[src/rtl/debug_pkg.sv]
// Shared constants, state encoding and reply helper for the debug serial link host.
package debug_pkg;

  localparam logic [7:0] CmdNop    = 8'h00;
  localparam logic [7:0] CmdLEDOff = 8'h80;
  localparam logic [7:0] CmdLEDOn  = 8'h81;
  localparam logic [7:0] RespSync  = 8'h01;

  typedef enum logic [1:0] {
    IDLE = 2'd0,
    SEND = 2'd1,
    HUNT = 2'd2,
    DONE = 2'd3
  } state_e;

  // Two-byte word the target returns for a given command: sync byte then echo.
  function automatic logic [15:0] reply_word(input logic [7:0] cmd);
    return {RespSync, cmd};
  endfunction

endpackage

[src/rtl/debug_clkgen.sv]
// Serial clock divider: toggles sclk every ClkDiv cycles while enabled and
// strobes rise_tick / fall_tick in the cycle whose edge makes that toggle.
module debug_clkgen
  import debug_pkg::*;
#(
  parameter int ClkDiv = 4
) (
  input  logic clk,
  input  logic rst_n,
  input  logic en,
  output logic sclk,
  output logic rise_tick,
  output logic fall_tick
);

  localparam int DivW = (ClkDiv > 2) ? $clog2(ClkDiv) : 1;
  localparam logic [DivW-1:0] DivLast = DivW'(ClkDiv - 1);

  logic [DivW-1:0] div_q, div_d;
  logic            sclk_q, sclk_d;
  logic            wrap_s;

  // Divider next state; disabling parks the clock low and the counter at zero.
  always_comb begin
    div_d     = div_q;
    sclk_d    = sclk_q;
    wrap_s    = en && (div_q == DivLast);
    rise_tick = wrap_s && !sclk_q;
    fall_tick = wrap_s && sclk_q;
    if (!en) begin
      div_d  = {DivW{1'b0}};
      sclk_d = 1'b0;
    end else if (wrap_s) begin
      div_d  = {DivW{1'b0}};
      sclk_d = !sclk_q;
    end else begin
      div_d  = div_q + DivW'(1);
      sclk_d = sclk_q;
    end
  end

  // Divider and serial clock flops.
  always_ff @(posedge clk or negedge rst_n) begin
    if (!rst_n) begin
      div_q  <= {DivW{1'b0}};
      sclk_q <= 1'b0;
    end else begin
      div_q  <= div_d;
      sclk_q <= sclk_d;
    end
  end

  assign sclk = sclk_q;

endmodule

[src/rtl/debug_host.sv]
// Host-side initiator for the debug serial link: shifts a command byte out MSB
// first, then hunts the returned stream for the sync byte plus echoed command.
module debug_host
  import debug_pkg::*;
#(
  parameter int ClkDiv      = 4,
  parameter int TimeoutBits = 64
) (
  input  logic       clk,
  input  logic       rst_n,
  input  logic       cmd_valid,
  output logic       cmd_ready,
  input  logic [7:0] cmd_data,
  output logic       cmd_err,
  output logic       resp_valid,
  output logic [7:0] resp_data,
  output logic       resp_timeout,
  output logic       debug_clk,
  output logic       debug_cs,
  output logic       debug_di,
  input  logic       debug_do
);

  localparam int BitW = $clog2(TimeoutBits + 1);
  localparam int GapW = $clog2(2 * ClkDiv);
  localparam logic [BitW-1:0] BitSend    = BitW'(8);
  localparam logic [BitW-1:0] BitTimeout = BitW'(TimeoutBits);
  localparam logic [GapW-1:0] GapLast    = GapW'(2 * ClkDiv - 1);

  state_e          state_q, state_d;
  logic [7:0]      cmd_q, cmd_d;
  logic [7:0]      tx_q, tx_d;
  logic [15:0]     sr_q, sr_d;
  logic [BitW-1:0] bit_cnt_q, bit_cnt_d;
  logic [GapW-1:0] gap_q, gap_d;
  logic            cs_q, cs_d;
  logic            di_q, di_d;
  logic            cmd_err_q, cmd_err_d;
  logic            resp_valid_q, resp_valid_d;
  logic            resp_timeout_q, resp_timeout_d;
  logic [7:0]      resp_data_q, resp_data_d;

  logic            en_s;
  logic            rise_tick_s;
  logic            fall_tick_s;
  logic [15:0]     sr_next_s;
  logic [BitW-1:0] bit_inc_s;

  assign en_s = (state_q == SEND) || (state_q == HUNT);

  debug_clkgen #(
    .ClkDiv(ClkDiv)
  ) u_clkgen (
    .clk      (clk),
    .rst_n    (rst_n),
    .en       (en_s),
    .sclk     (debug_clk),
    .rise_tick(rise_tick_s),
    .fall_tick(fall_tick_s)
  );

  // Transfer sequencing: accept, shift out, hunt for the reply, then a quiet gap.
  always_comb begin
    state_d        = state_q;
    cmd_d          = cmd_q;
    tx_d           = tx_q;
    sr_d           = sr_q;
    bit_cnt_d      = bit_cnt_q;
    gap_d          = gap_q;
    cs_d           = cs_q;
    di_d           = di_q;
    resp_data_d    = resp_data_q;
    cmd_err_d      = 1'b0;
    resp_valid_d   = 1'b0;
    resp_timeout_d = 1'b0;
    sr_next_s      = {sr_q[14:0], debug_do};
    bit_inc_s      = (bit_cnt_q == BitTimeout) ? bit_cnt_q : bit_cnt_q + BitW'(1);

    case (state_q)
      IDLE: begin
        cs_d  = 1'b0;
        di_d  = 1'b0;
        gap_d = {GapW{1'b0}};
        if (cmd_valid) begin
          if (cmd_data[7]) begin
            cmd_d     = cmd_data;
            tx_d      = cmd_data;
            di_d      = cmd_data[7];
            cs_d      = 1'b1;
            bit_cnt_d = {BitW{1'b0}};
            state_d   = SEND;
          end else begin
            cmd_err_d = 1'b1;
          end
        end else begin
          state_d = IDLE;
        end
      end

      SEND: begin
        // Rising edges are counted so the eighth falling tick ends the byte.
        if (rise_tick_s) begin
          bit_cnt_d = bit_inc_s;
        end else begin
          bit_cnt_d = bit_cnt_q;
        end
        if (fall_tick_s) begin
          if (bit_cnt_q == BitSend) begin
            state_d   = HUNT;
            di_d      = 1'b0;
            sr_d      = 16'h0000;
            bit_cnt_d = {BitW{1'b0}};
          end else begin
            tx_d = {tx_q[6:0], 1'b0};
            di_d = tx_q[6];
          end
        end else begin
          di_d = di_q;
        end
      end

      HUNT: begin
        // Periods are counted on rises; each falling tick samples one reply bit.
        if (rise_tick_s) begin
          bit_cnt_d = bit_inc_s;
        end else begin
          bit_cnt_d = bit_cnt_q;
        end
        if (fall_tick_s) begin
          sr_d = sr_next_s;
          if (sr_next_s == reply_word(cmd_q)) begin
            resp_data_d  = cmd_q;
            resp_valid_d = 1'b1;
            cs_d         = 1'b0;
            state_d      = DONE;
          end else if (bit_cnt_q == BitTimeout) begin
            resp_timeout_d = 1'b1;
            cs_d           = 1'b0;
            state_d        = DONE;
          end else begin
            state_d = HUNT;
          end
        end else begin
          state_d = HUNT;
        end
      end

      DONE: begin
        cs_d = 1'b0;
        di_d = 1'b0;
        if (gap_q == GapLast) begin
          gap_d   = {GapW{1'b0}};
          state_d = IDLE;
        end else begin
          gap_d = gap_q + GapW'(1);
        end
      end

      default: begin
        state_d = IDLE;
        cs_d    = 1'b0;
        di_d    = 1'b0;
      end
    endcase
  end

  // All transfer state and registered outputs.
  always_ff @(posedge clk or negedge rst_n) begin
    if (!rst_n) begin
      state_q        <= IDLE;
      cmd_q          <= CmdNop;
      tx_q           <= CmdNop;
      sr_q           <= 16'h0000;
      bit_cnt_q      <= {BitW{1'b0}};
      gap_q          <= {GapW{1'b0}};
      cs_q           <= 1'b0;
      di_q           <= 1'b0;
      cmd_err_q      <= 1'b0;
      resp_valid_q   <= 1'b0;
      resp_timeout_q <= 1'b0;
      resp_data_q    <= 8'h00;
    end else begin
      state_q        <= state_d;
      cmd_q          <= cmd_d;
      tx_q           <= tx_d;
      sr_q           <= sr_d;
      bit_cnt_q      <= bit_cnt_d;
      gap_q          <= gap_d;
      cs_q           <= cs_d;
      di_q           <= di_d;
      cmd_err_q      <= cmd_err_d;
      resp_valid_q   <= resp_valid_d;
      resp_timeout_q <= resp_timeout_d;
      resp_data_q    <= resp_data_d;
    end
  end

  assign cmd_ready    = (state_q == IDLE);
  assign cmd_err      = cmd_err_q;
  assign resp_valid   = resp_valid_q;
  assign resp_timeout = resp_timeout_q;
  assign resp_data    = resp_data_q;
  assign debug_cs     = cs_q;
  assign debug_di     = di_q;

endmodule

[config.mk]
export PLATFORM = ihp-sg13g2
export DESIGN_NAME = debug_host
export DESIGN_NICKNAME = d
export VERILOG_FILES = /design/src/rtl/debug_pkg.sv /design/src/rtl/debug_clkgen.sv /design/src/rtl/debug_host.sv
export SDC_FILE = /design/constraint.sdc
export NUM_CORES = 1
export LEC_CHECK = 0
export ABC_CLOCK_PERIOD_IN_PS = 3000
export BUFFER_PORTS_ARGS = -buffer_cell sg13g2_buf_4
export CAP_MARGIN = 15
export CORE_MARGIN = 20
export CORE_UTILIZATION = 55
export CTS_CLUSTER_DIAMETER = 100
export CTS_CLUSTER_SIZE = 8
export DETAILED_ROUTE_END_ITERATION = 12
export GPL_TIMING_DRIVEN = 1
export PLACE_DENSITY = 0.77
export SYNTH_ARGS = -nofsm -noshare
export SYNTH_HDL_FRONTEND = slang
export SYNTH_HIERARCHICAL = 1
export SYNTH_SLANG_ARGS = --single-unit
export TNS_END_PERCENT = 20
[constraint.sdc]
create_clock -name clk -period 3 [get_ports clk]
set_input_delay 0.15 -clock clk [delete_from_list [all_inputs] [get_ports clk]]
set_output_delay 0.15 -clock clk [all_outputs]
set_load 0.01 [all_outputs]
==> results.md, run 1 <==
- Clk sinks: 58
- Pins over their slew limit: 0
- Avg WL per Cell: 23.8 um
- Worst-path fanout max: 8
- Synth warnings: 4
- Die Width: 136 um
- Top cell type by total area after synthesis: dfrbpq_1
- Clock Pin Slew Worst Setup and Hold Paths: 0.03 ns
- Leak pwr: 213 nW
- Clock root buffer: buf_4
- Final worst-path cycle share: 68.0%
- CTS tree: done
- Max-fanout violation count: 1
- Boundary Pins: 27
- 1st-pass router iterations: 4
- Vias per inst: 6.09
- GRT overflow: 0
- Layout Skew: 0.00403 ns
- Tot GR Track Use: 6.37%
- Die area: 0.0185 mm^2
- Setup TNS: 0 ns
- Starting Density: 58.6%
- Post-synth top cells: dfrbpq_1, mux2_1, and2_1
- Worst slew margin: 81.3%
- Failing checks: fanout limit
- Initial antenna violation count: 0
- Fmax: 0.490 GHz
- CP Launch Type: flop
- CTS Buf Count: 17
- Most used DFF post-synth: dfrbpq_1
- Max VDD drop: 0.00259 V
- Sequential area share after synthesis: 55.9%
- Total power: 2.58 mW
- Synth Area per Inst: 19.4 um^2
- Routability cong.: 0.486
- Worst slew pin tran: 0.468 ns
- Via count: 1984
- Postcts setup bufs: 0
- Synthesized area: 0.00508 mm^2
- Fraction of layout instances using a drive strength above 1: 15.6%
- Wirelength, routed: 7750 um
- Synth cell types: 31
- Port-buffer cells: 26
- Worst Path Arrival: 2.25 ns
- Fillers: 382
- Antenna Cells: 0
- DRC: 0
- Endpoint class of the critical path: flop
- WP data required: 3.21 ns
- Pwr dens: 430 mW/mm^2
- Tap Cells: 0
- Total core area: 0.00867 mm^2
- Initial DRC Count: 142
- Final hold vios: 0
- Crit path kind: flop to flop
- DIE HEIGHT: 136 um
- Number of synthesized register bits: 58
- Largest cells by area after synthesis: dfrbpq_1, mux2_1, a21o_1
- Endpoints failing setup: 0
- Post-DP HPWL: 5860 um
- Post-DP Area: 0.00549 mm^2
- Status: finished, violations left
- Cells after Synth: 262
- Site Rows: 24
- Clock Latency Late Sink: 0.33 ns
- H-tree depth: 4
- Hold Path Class: input pin to flop
- Minimum clock period: 2.04 ns
- First-pass GRT wire length: 12800 um
- CTS resizes: 0
- Longest Clk Path Bufs: 2
- Cell with the most instances after synthesis: dfrbpq_1
- Largest net degree at the start of global routing: 17
- Vias in the first global route: 2131
- Post-synth top area share: 55.9%
- Unrepaired setup endpoints after global routing: no
- Area Growth Syn to Fin: 18.0%
- Syn Nets: 274
- Max_cap viols: 0
- Nets: 334
- Final antenna-violating net count: 0
- Final instance area: 0.00600 mm^2
cell type report:
cell class	count	area (um^2)	area share (%)
clock buffers	17	392	6.53
inverters	15	83.5	1.39
multi-input cells	180	2050	34.2
repair buffers	50	597	9.95
clock inverters	6	32.7	0.544
flip-flops and latches	58	2840	47.4
power breakdown:
| group | switching (mW) | total, mW | internal, mW |
|---|---|---|---|
| combinational | 0.247 | 0.525 | 0.278 |
| clock | 0.224 | 0.631 | 0.407 |
| sequential | 0.118 | 1.42 | 1.30 |
| total | 0.589 | 2.58 | 1.99 |
placed cells by master (no fill, tap or decap), drive strengths merged:
master	n
and4	1
o21ai	17
buf	62
xnor2	7
nand2	12
dlygate4sd3	5
nor2	12
xor2	5
a22oi	4
nand2b	3
dfrbpq	58
a21oi	12
nor4	6
or2	4
nand3b	2
nor3	3
nor2b	7
nand3	10
and3	1
and2	22
mux2	27
a21o	18
nand4	7
inv	21
routing by layer:
layer | global-route usage, % | part of all wire (%) | wire (um)
Metal5 | 0 | 0 | 0
Metal4 | 0 | 0.45 | 35
Metal3 | 9.88 | 44 | 3400
Metal2 | 16.4 | 56 | 4320
kinds of logic (layout without fill, tap and decap cells):
| group | Yosys count | in the layout | synth area share [%] |
|---|---|---|---|
| and+or+nand+nor | 90 | 90 | 16.8 |
| DFF | 58 | 58 | 55.9 |
| AOI/OAI and AO/OA | 51 | 51 | 10.5 |
| muxes | 27 | 27 | 9.64 |
| buffers and inverters | 24 | 88 | 3.71 |
| xor gates and xnor gates | 12 | 12 | 3.43 |
through the flow:
step	setup slack [ns]	util (%)	hold WS, ns	cells
after floorplan	1.50	-	0.215	262
after global placement	1.10	63.4	0.298	298
after detailed placement	0.978	63.4	0.295	298
after CTS	0.969	69.0	0.00688	325
after global routing	0.734	69.2	0.00188	326
final	0.961	69.2	0.0162	326
path summary, 6_finish.rpt:
path / start / endpoint / slack, ns / cells after the start
worst max-delay path: state_q[1] / resp_data[3] / 0.96 / 10
worst min-delay path: cmd_data[5] / cmd_q[5] / 0.02 / 2
worst max register to register: state_q[1] / resp_data[3] / 0.96 / 10
worst min register to register: u_clkgen/div_q[0] / u_clkgen/div_q[0] / 0.31 / 1
max in group asynchronous: rst_n / resp_data[3] / 1.94 / 5
min in group asynchronous: rst_n / bit_cnt_q[2] / 0.37 / 2
state kept, by name, indices dropped and copies added, names as in the netlist:
name            flops
bit_cnt_q           7
cmd_err             1
cmd_q               8
debug_cs            1
debug_di            1
gap_q               3
resp_data           8
resp_timeout        1
resp_valid          1
sr_q               15
state_q             2
tx_q                7
u_clkgen/div_q      2
u_clkgen/sclk       1
critical path, cell delays in order, from the launching register on:
cell and delay (ns):
dfrbpq_1 0.23, buf_1 0.18, nor2b_2 0.19, nor2_1 0.10
inv_2 0.04, nand3_1 0.10, nor2_1 0.15, inv_1 0.15
nor2_2 0.16, nand3_1 0.40, mux2_1 0.22
timing repair:
item                       CTS  global route
hold endpoints to repair     5             1
setup endpoints to repair    0             0
hold buffers                 4             1
(Power assumes the default switching activity.)
==> run 2, diff against run 1 <==
--- a/config.mk
+++ b/config.mk
@@ -5,7 +5,7 @@
 export SDC_FILE = /design/constraint.sdc
 export NUM_CORES = 1
 export LEC_CHECK = 0
-export ABC_CLOCK_PERIOD_IN_PS = 3000
+export ABC_CLOCK_PERIOD_IN_PS = 1900
 export BUFFER_PORTS_ARGS = -buffer_cell sg13g2_buf_4
 export CAP_MARGIN = 15
 export CORE_MARGIN = 20
==> constraint.sdc (replaced) <==
create_clock -name clk -period 1.9 [get_ports clk]
set_input_delay 0.095 -clock clk [delete_from_list [all_inputs] [get_ports clk]]
set_output_delay 0.095 -clock clk [all_outputs]
set_load 0.01 [all_outputs]
==> run 2 against run 1 <==
The flow still finishes with violations (fanout limit). Via count up 0.60%. Design area up 2.0%. Combinational power up 58%. Core utilization up 1.4 points. Flip-flop and latch count unchanged. Routed wire length down 0.71%. Largest cell class unchanged.
==> results.md, run 2 (synthesized netlist as in run 1, its figures left out) <==
- Status: finished, violations left
- Failing checks: fanout limit
- Initial antenna violation count: 0
- Share of power burned in combinational logic: 20.4%
- Die area: 0.0185 mm^2
- CTS Buf Count: 17
- Register area: 0.00284 mm^2
- Clock Latency Late Sink: 0.32 ns
- Clock root buffer: buf_4
- Max FFs per register: 15
- Total power: 4.07 mW
- Hold Path Class: input pin to flop
- Worst reg-to-reg setup slack: 0.22 ns
- Clock share of power: 24.4%
- Post-DP HPWL: 5780 um
- CP max stage cell: dfrbpq_1
- Initial DRC Count: 103
- Area Growth Syn to Fin: 20.4%
- Antenna Cells: 0
- First-pass GRT wire length: 12600 um
- Clk sinks: 58
- Clock Pin Slew Worst Setup and Hold Paths: 0.03 ns
- H-tree depth: 4
- Non-filler cells in the finished layout: 335
- Sw frac: 22.7%
- Area of the multi-input gates: 0.00205 mm^2
- Worst Path Arrival: 1.89 ns
- Longest Clk Path Bufs: 2
- Vias per inst: 5.96
- Crit path kind: flop to flop
- Die Width: 136 um
- Max VDD drop: 0.00643 V
- Endpoint class of the critical path: flop
- Postcts setup bufs: 0
- CTS tree: done
- Port-buffer cells: 26
- Tot GR Track Use: 6.24%
- Routed wl Metal3: 3310 um
- Boundary Pins: 27
- Final antenna-violating net count: 0
- Worst slew margin: 83.9%
- Psw: 0.926 mW
- Layout Skew: 0.00403 ns
- Minimum clock period: 1.68 ns
- Internal power: 3.15 mW
- Max-fanout violation count: 1
- Final worst-path cycle share: 88.5%
- Dpl ws: 0.239 ns
- Unrepaired setup endpoints after global routing: no
- Wire length on Metal2: 4240 um
- WP data required: 2.11 ns
- Nets: 343
- GRT overflow: 0
- DRC: 0
- Largest net degree at the start of global routing: 17
- Placed Cells: 301
- Via count: 1996
- Fraction of layout instances using a drive strength above 1: 15.5%
- CP Launch Type: flop
- CP max stage delay: 0.24 ns
- Routability cong.: 0.487
- Most frequent cells in the layout: dfrbpq_1, mux2_1, buf_4, and2_1, buf_1
- Fmax: 0.595 GHz
- Leak pwr: 204 nW
- DIE HEIGHT: 136 um
- Worst-path fanout max: 8
- Sequential Power Share: 55.1%
- 1st-pass router iterations: 5
- Metal4 WL: 142 um
- Total core area: 0.00867 mm^2
- Commonest non-fill, non-tap cell in the layout: dfrbpq_1
- Pins over their slew limit: 0
- Vias in the first global route: 2096
- Tap Cells: 0
- Crit-path cells: nor2b_1 > nor2_1 > inv_2 > nand3_1 > nor2_1 > inv_1 > nor2_2 > nand3_1 > buf_1 > mux2_1
- Worst setup margin: 0.219 ns
- Most flop-heavy register: sr_q
- Max_cap viols: 0
- Pwr dens: 665 mW/mm^2
- Site Rows: 24
- Worst slew pin tran: 0.403 ns
- Avg WL per Cell: 23.0 um
- Fillers: 384
- Endpoints failing setup: 0
- Final hold vios: 0
- Wirelength, routed: 7700 um
- Setup TNS: 0 ns
- Starting Density: 58.6%
[run 2: changes by cell type in the layout (fill, tap and decap cells not counted), sizes merged]
cell and delta:
dlygate4sd3 +6, buf +3
[run 2: what timing repair did]
| item | CTS | global route |
|---|---|---|
| hold endpoints to repair | 15 | 0 |
| gates resized for setup | 0 | 0 |
| hold buffers | 11 | 0 |
[run 2: critical path: cells and delay by family (launching register included)]
kind	cells	cell delay, ns
buffers and inverters	3	0.38
and+or+nand+nor	6	0.78
muxes	1	0.17
DFF	1	0.24
[run 2: cell type report]
cell class	instances	share of cell area (%)
timing repair buffer	59	11.7
multi-input combinational	180	33.5
clock buffer	17	6.40
sequential	58	46.4
clock inverter	6	0.534
inverter	15	1.36
[run 2: per-layer routing]
layer / GRT usage [%] / up-vias / share of wire [%]
Metal5: 0 / - / 0
Metal4: 0 / 0 / 1.8
Metal3: 9.72 / 32 / 43
Metal2: 16.0 / 861 / 55
Metal1: - / 1103 / -
[run 2: final timing paths]
kind | startpoint | endpoint | depth (start not counted)
worst max register to register | state_q[0] | resp_data[4] | 10
min in group asynchronous | rst_n | bit_cnt_q[4] | 2
worst max-delay path | state_q[0] | resp_data[4] | 10
worst min-delay path | cmd_valid | state_q[0] | 4
worst min register to register | u_clkgen/div_q[0] | u_clkgen/div_q[0] | 1
max in group asynchronous | rst_n | resp_data[0] | 4
[run 2: power by group through the flow]
| stage | registers, mW | clock network (mW) | logic [mW] |
|---|---|---|---|
| after floorplan | 2.20 | 0 | 0.676 |
| after global placement | 2.26 | 0 | 0.796 |
| after detailed placement | 2.26 | 0 | 0.812 |
| after CTS | 2.24 | 1.01 | 0.830 |
| after global routing | 2.27 | 1.06 | 0.928 |
| final | 2.24 | 0.996 | 0.832 |
[run 2: metrics by stage]
stage                     util [%]  cell area (um^2)  hold slack (ns)
final                         70.6              6120           0.0560
after global routing          70.6              6120           0.0549
after CTS                     70.6              6120           0.0450
after detailed placement      63.7              5520            0.249
after global placement        63.7              5520            0.247
after floorplan                  -              5080            0.160
==> run 3, diff against run 2 <==
--- a/config.mk
+++ b/config.mk
@@ -14,7 +14,7 @@
 export CTS_CLUSTER_SIZE = 8
 export DETAILED_ROUTE_END_ITERATION = 12
 export GPL_TIMING_DRIVEN = 1
-export PLACE_DENSITY = 0.77
+export PLACE_DENSITY = 0.86
 export SYNTH_ARGS = -nofsm -noshare
 export SYNTH_HDL_FRONTEND = slang
 export SYNTH_HIERARCHICAL = 1
==> run 3 against run 2 <==
The run still ends with fanout limit unresolved. Setup slack worse by 0.041 ns. Register-to-register slack lost 0.04 ns. Combinational power barely moved. Design area about the same. Flip-flop and latch count unchanged. Count of clock-buffer cells in the layout unchanged. Via count is 2.8% higher. Cell count up 0.30%.
==> results.md, run 3 (synthesized netlist as in run 1, its figures left out) <==
- Max FFs per register: 15
- Top delay family on crit path: simple AND/OR/NAND/NOR gates
- Most flop-heavy register: sr_q
- Metal4 WL: 236 um
- Pins over their slew limit: 0
- Fmax: 0.581 GHz
- Max VDD drop: 0.00650 V
- Worst slew pin tran: 0.372 ns
- First-pass GRT wire length: 13000 um
- Total power: 4.07 mW
- Status: finished, violations left
- Max_cap viols: 0
- Final hold vios: 0
- Wire length on Metal2: 4470 um
- Starting Density: 58.6%
- Final worst-path cycle share: 90.7%
- Layout Skew: 0.00266 ns
- WP data required: 2.10 ns
- Top sig layer: Metal4
- Pwr dens: 664 mW/mm^2
- Endpoint class of the critical path: flop
- Share of power burned in combinational logic: 20.5%
- Worst Path Arrival: 1.93 ns
- H-tree depth: 4
- Final antenna-violating net count: 0
- Hold Path Class: input pin to flop
- Die area: 0.0185 mm^2
- Internal power: 3.14 mW
- Antenna Cells: 0
- Minimum clock period: 1.72 ns
- Longest Clk Path Bufs: 2
- DIE HEIGHT: 136 um
- Sequential Power Share: 55.1%
- Largest net degree at the start of global routing: 17
- Leak pwr: 207 nW
- Routed wl Metal3: 3360 um
- Commonest non-fill, non-tap cell in the layout: dfrbpq_1
- Worst setup margin: 0.177 ns
- Crit path kind: flop to flop
- Worst-path fanout max: 8
- Unrepaired setup endpoints after global routing: no
- Area Growth Syn to Fin: 20.5%
- Via count: 2051
- CP Launch Type: flop
- Most frequent cells in the layout: dfrbpq_1, mux2_1, buf_4, buf_1, and2_1
- Setup TNS: 0 ns
- Crit-path cells: nor2b_1 > nor2_1 > inv_2 > nand3_1 > nor2_1 > inv_1 > nor2_2 > buf_1 > buf_1 > and2_1 > a21o_1
- Sw frac: 22.7%
- Wirelength, routed: 8070 um
- CP max stage delay: 0.25 ns
- Clock Pin Slew Worst Setup and Hold Paths: 0.03 ns
- GRT overflow: 0
- Site Rows: 24
- Port-buffer cells: 26
- CP max stage cell: dfrbpq_1
- Worst Path Buf+Inv: 4
- Die Width: 136 um
- Initial antenna violation count: 0
- Endpoints failing setup: 0
- Clk sinks: 58
- CTS Buf Count: 17
- Routability cong.: 0.486
- Avg WL per Cell: 24.0 um
- Max-fanout violation count: 1
- Clock root buffer: buf_4
- Final Util: 70.7%
- Vias per inst: 6.10
- Dpl ws: 0.175 ns
- Clock Latency Late Sink: 0.32 ns
- Failing checks: fanout limit
- Fraction of layout instances using a drive strength above 1: 15.2%
- CTS tree: done
- 1st-pass router iterations: 4
- CTS resizes: 0
- Nets: 344
- Post-DP HPWL: 6030 um
- Boundary Pins: 27
- Total core area: 0.00867 mm^2
- Psw: 0.925 mW
- Initial DRC Count: 95
- Clock share of power: 24.4%
- Worst slew margin: 85.2%
- Tap Cells: 0
- Vias in the first global route: 2146
- DRC: 0
- Tot GR Track Use: 6.49%
run 3: changes by cell type in the layout (fill, tap and decap cells not counted), sizes merged:
cell / before / now
buf: 65 / 66
run 3: worst register-to-register path, stage by stage (launching register included):
cell      delay (ns)
dfrbpq_1        0.25
nor2b_1         0.17
nor2_1          0.10
inv_2           0.04
nand3_1         0.09
nor2_1          0.15
inv_1           0.15
nor2_2          0.11
buf_1           0.16
buf_1           0.17
and2_1          0.13
a21o_1          0.07
run 3: worst paths after layout:
kind,startpoint,to,slack [ns],cells after the start
min,cmd_valid,state_q[0],0.01,4
min reg2reg,u_clkgen/div_q[0],u_clkgen/div_q[0],0.30,1
max,state_q[0],sr_q[8],0.18,11
max in group asynchronous,rst_n,resp_data[3],1.02,4
max reg2reg,state_q[0],sr_q[8],0.18,11
min in group asynchronous,rst_n,bit_cnt_q[2],0.35,2
run 3: layer usage:
layer   global-route usage (%)  vias up
Metal1                       -     1105
Metal2                    16.9      909
Metal3                    9.92       37
Metal4                       0        0
Metal5                       0        -
run 3: what timing repair did:
item / in CTS / in global routing
endpoints found under the hold margin: 16 / 0
setup buffers: 0 / 3
endpoints found under the setup margin: 0 / 5
hold buffers: 11 / 0
run 3: power groups by stage:
stage          Clock (mW)  Sequential [mW]  Combinational [mW]
2_1_floorplan           0             2.20               0.676
3_3_place_gp            0             2.25               0.785
3_5_place_dp            0             2.26               0.812
4_1_cts              1.01             2.25               0.836
5_1_grt              1.06             2.27               0.926
6_report            0.991             2.24               0.835
run 3: layout make-up:
type,count,area [um^2]
Multi-Input combinational cell,180,2050
Clock buffer,17,392
Fill cell,376,2540
Inverter,15,83.5
Timing Repair Buffer,60,724
Sequential cell,58,2840
Clock inverter,6,32.7
run 3: through the flow:
stage	instances	hold slack, ns	area (um^2)
after floorplan	262	0.160	5080
after global placement	299	0.258	5500
after detailed placement	299	0.264	5500
after CTS	333	0.000955	6100
after global routing	336	0.00916	6130
final	336	0.0146	6130
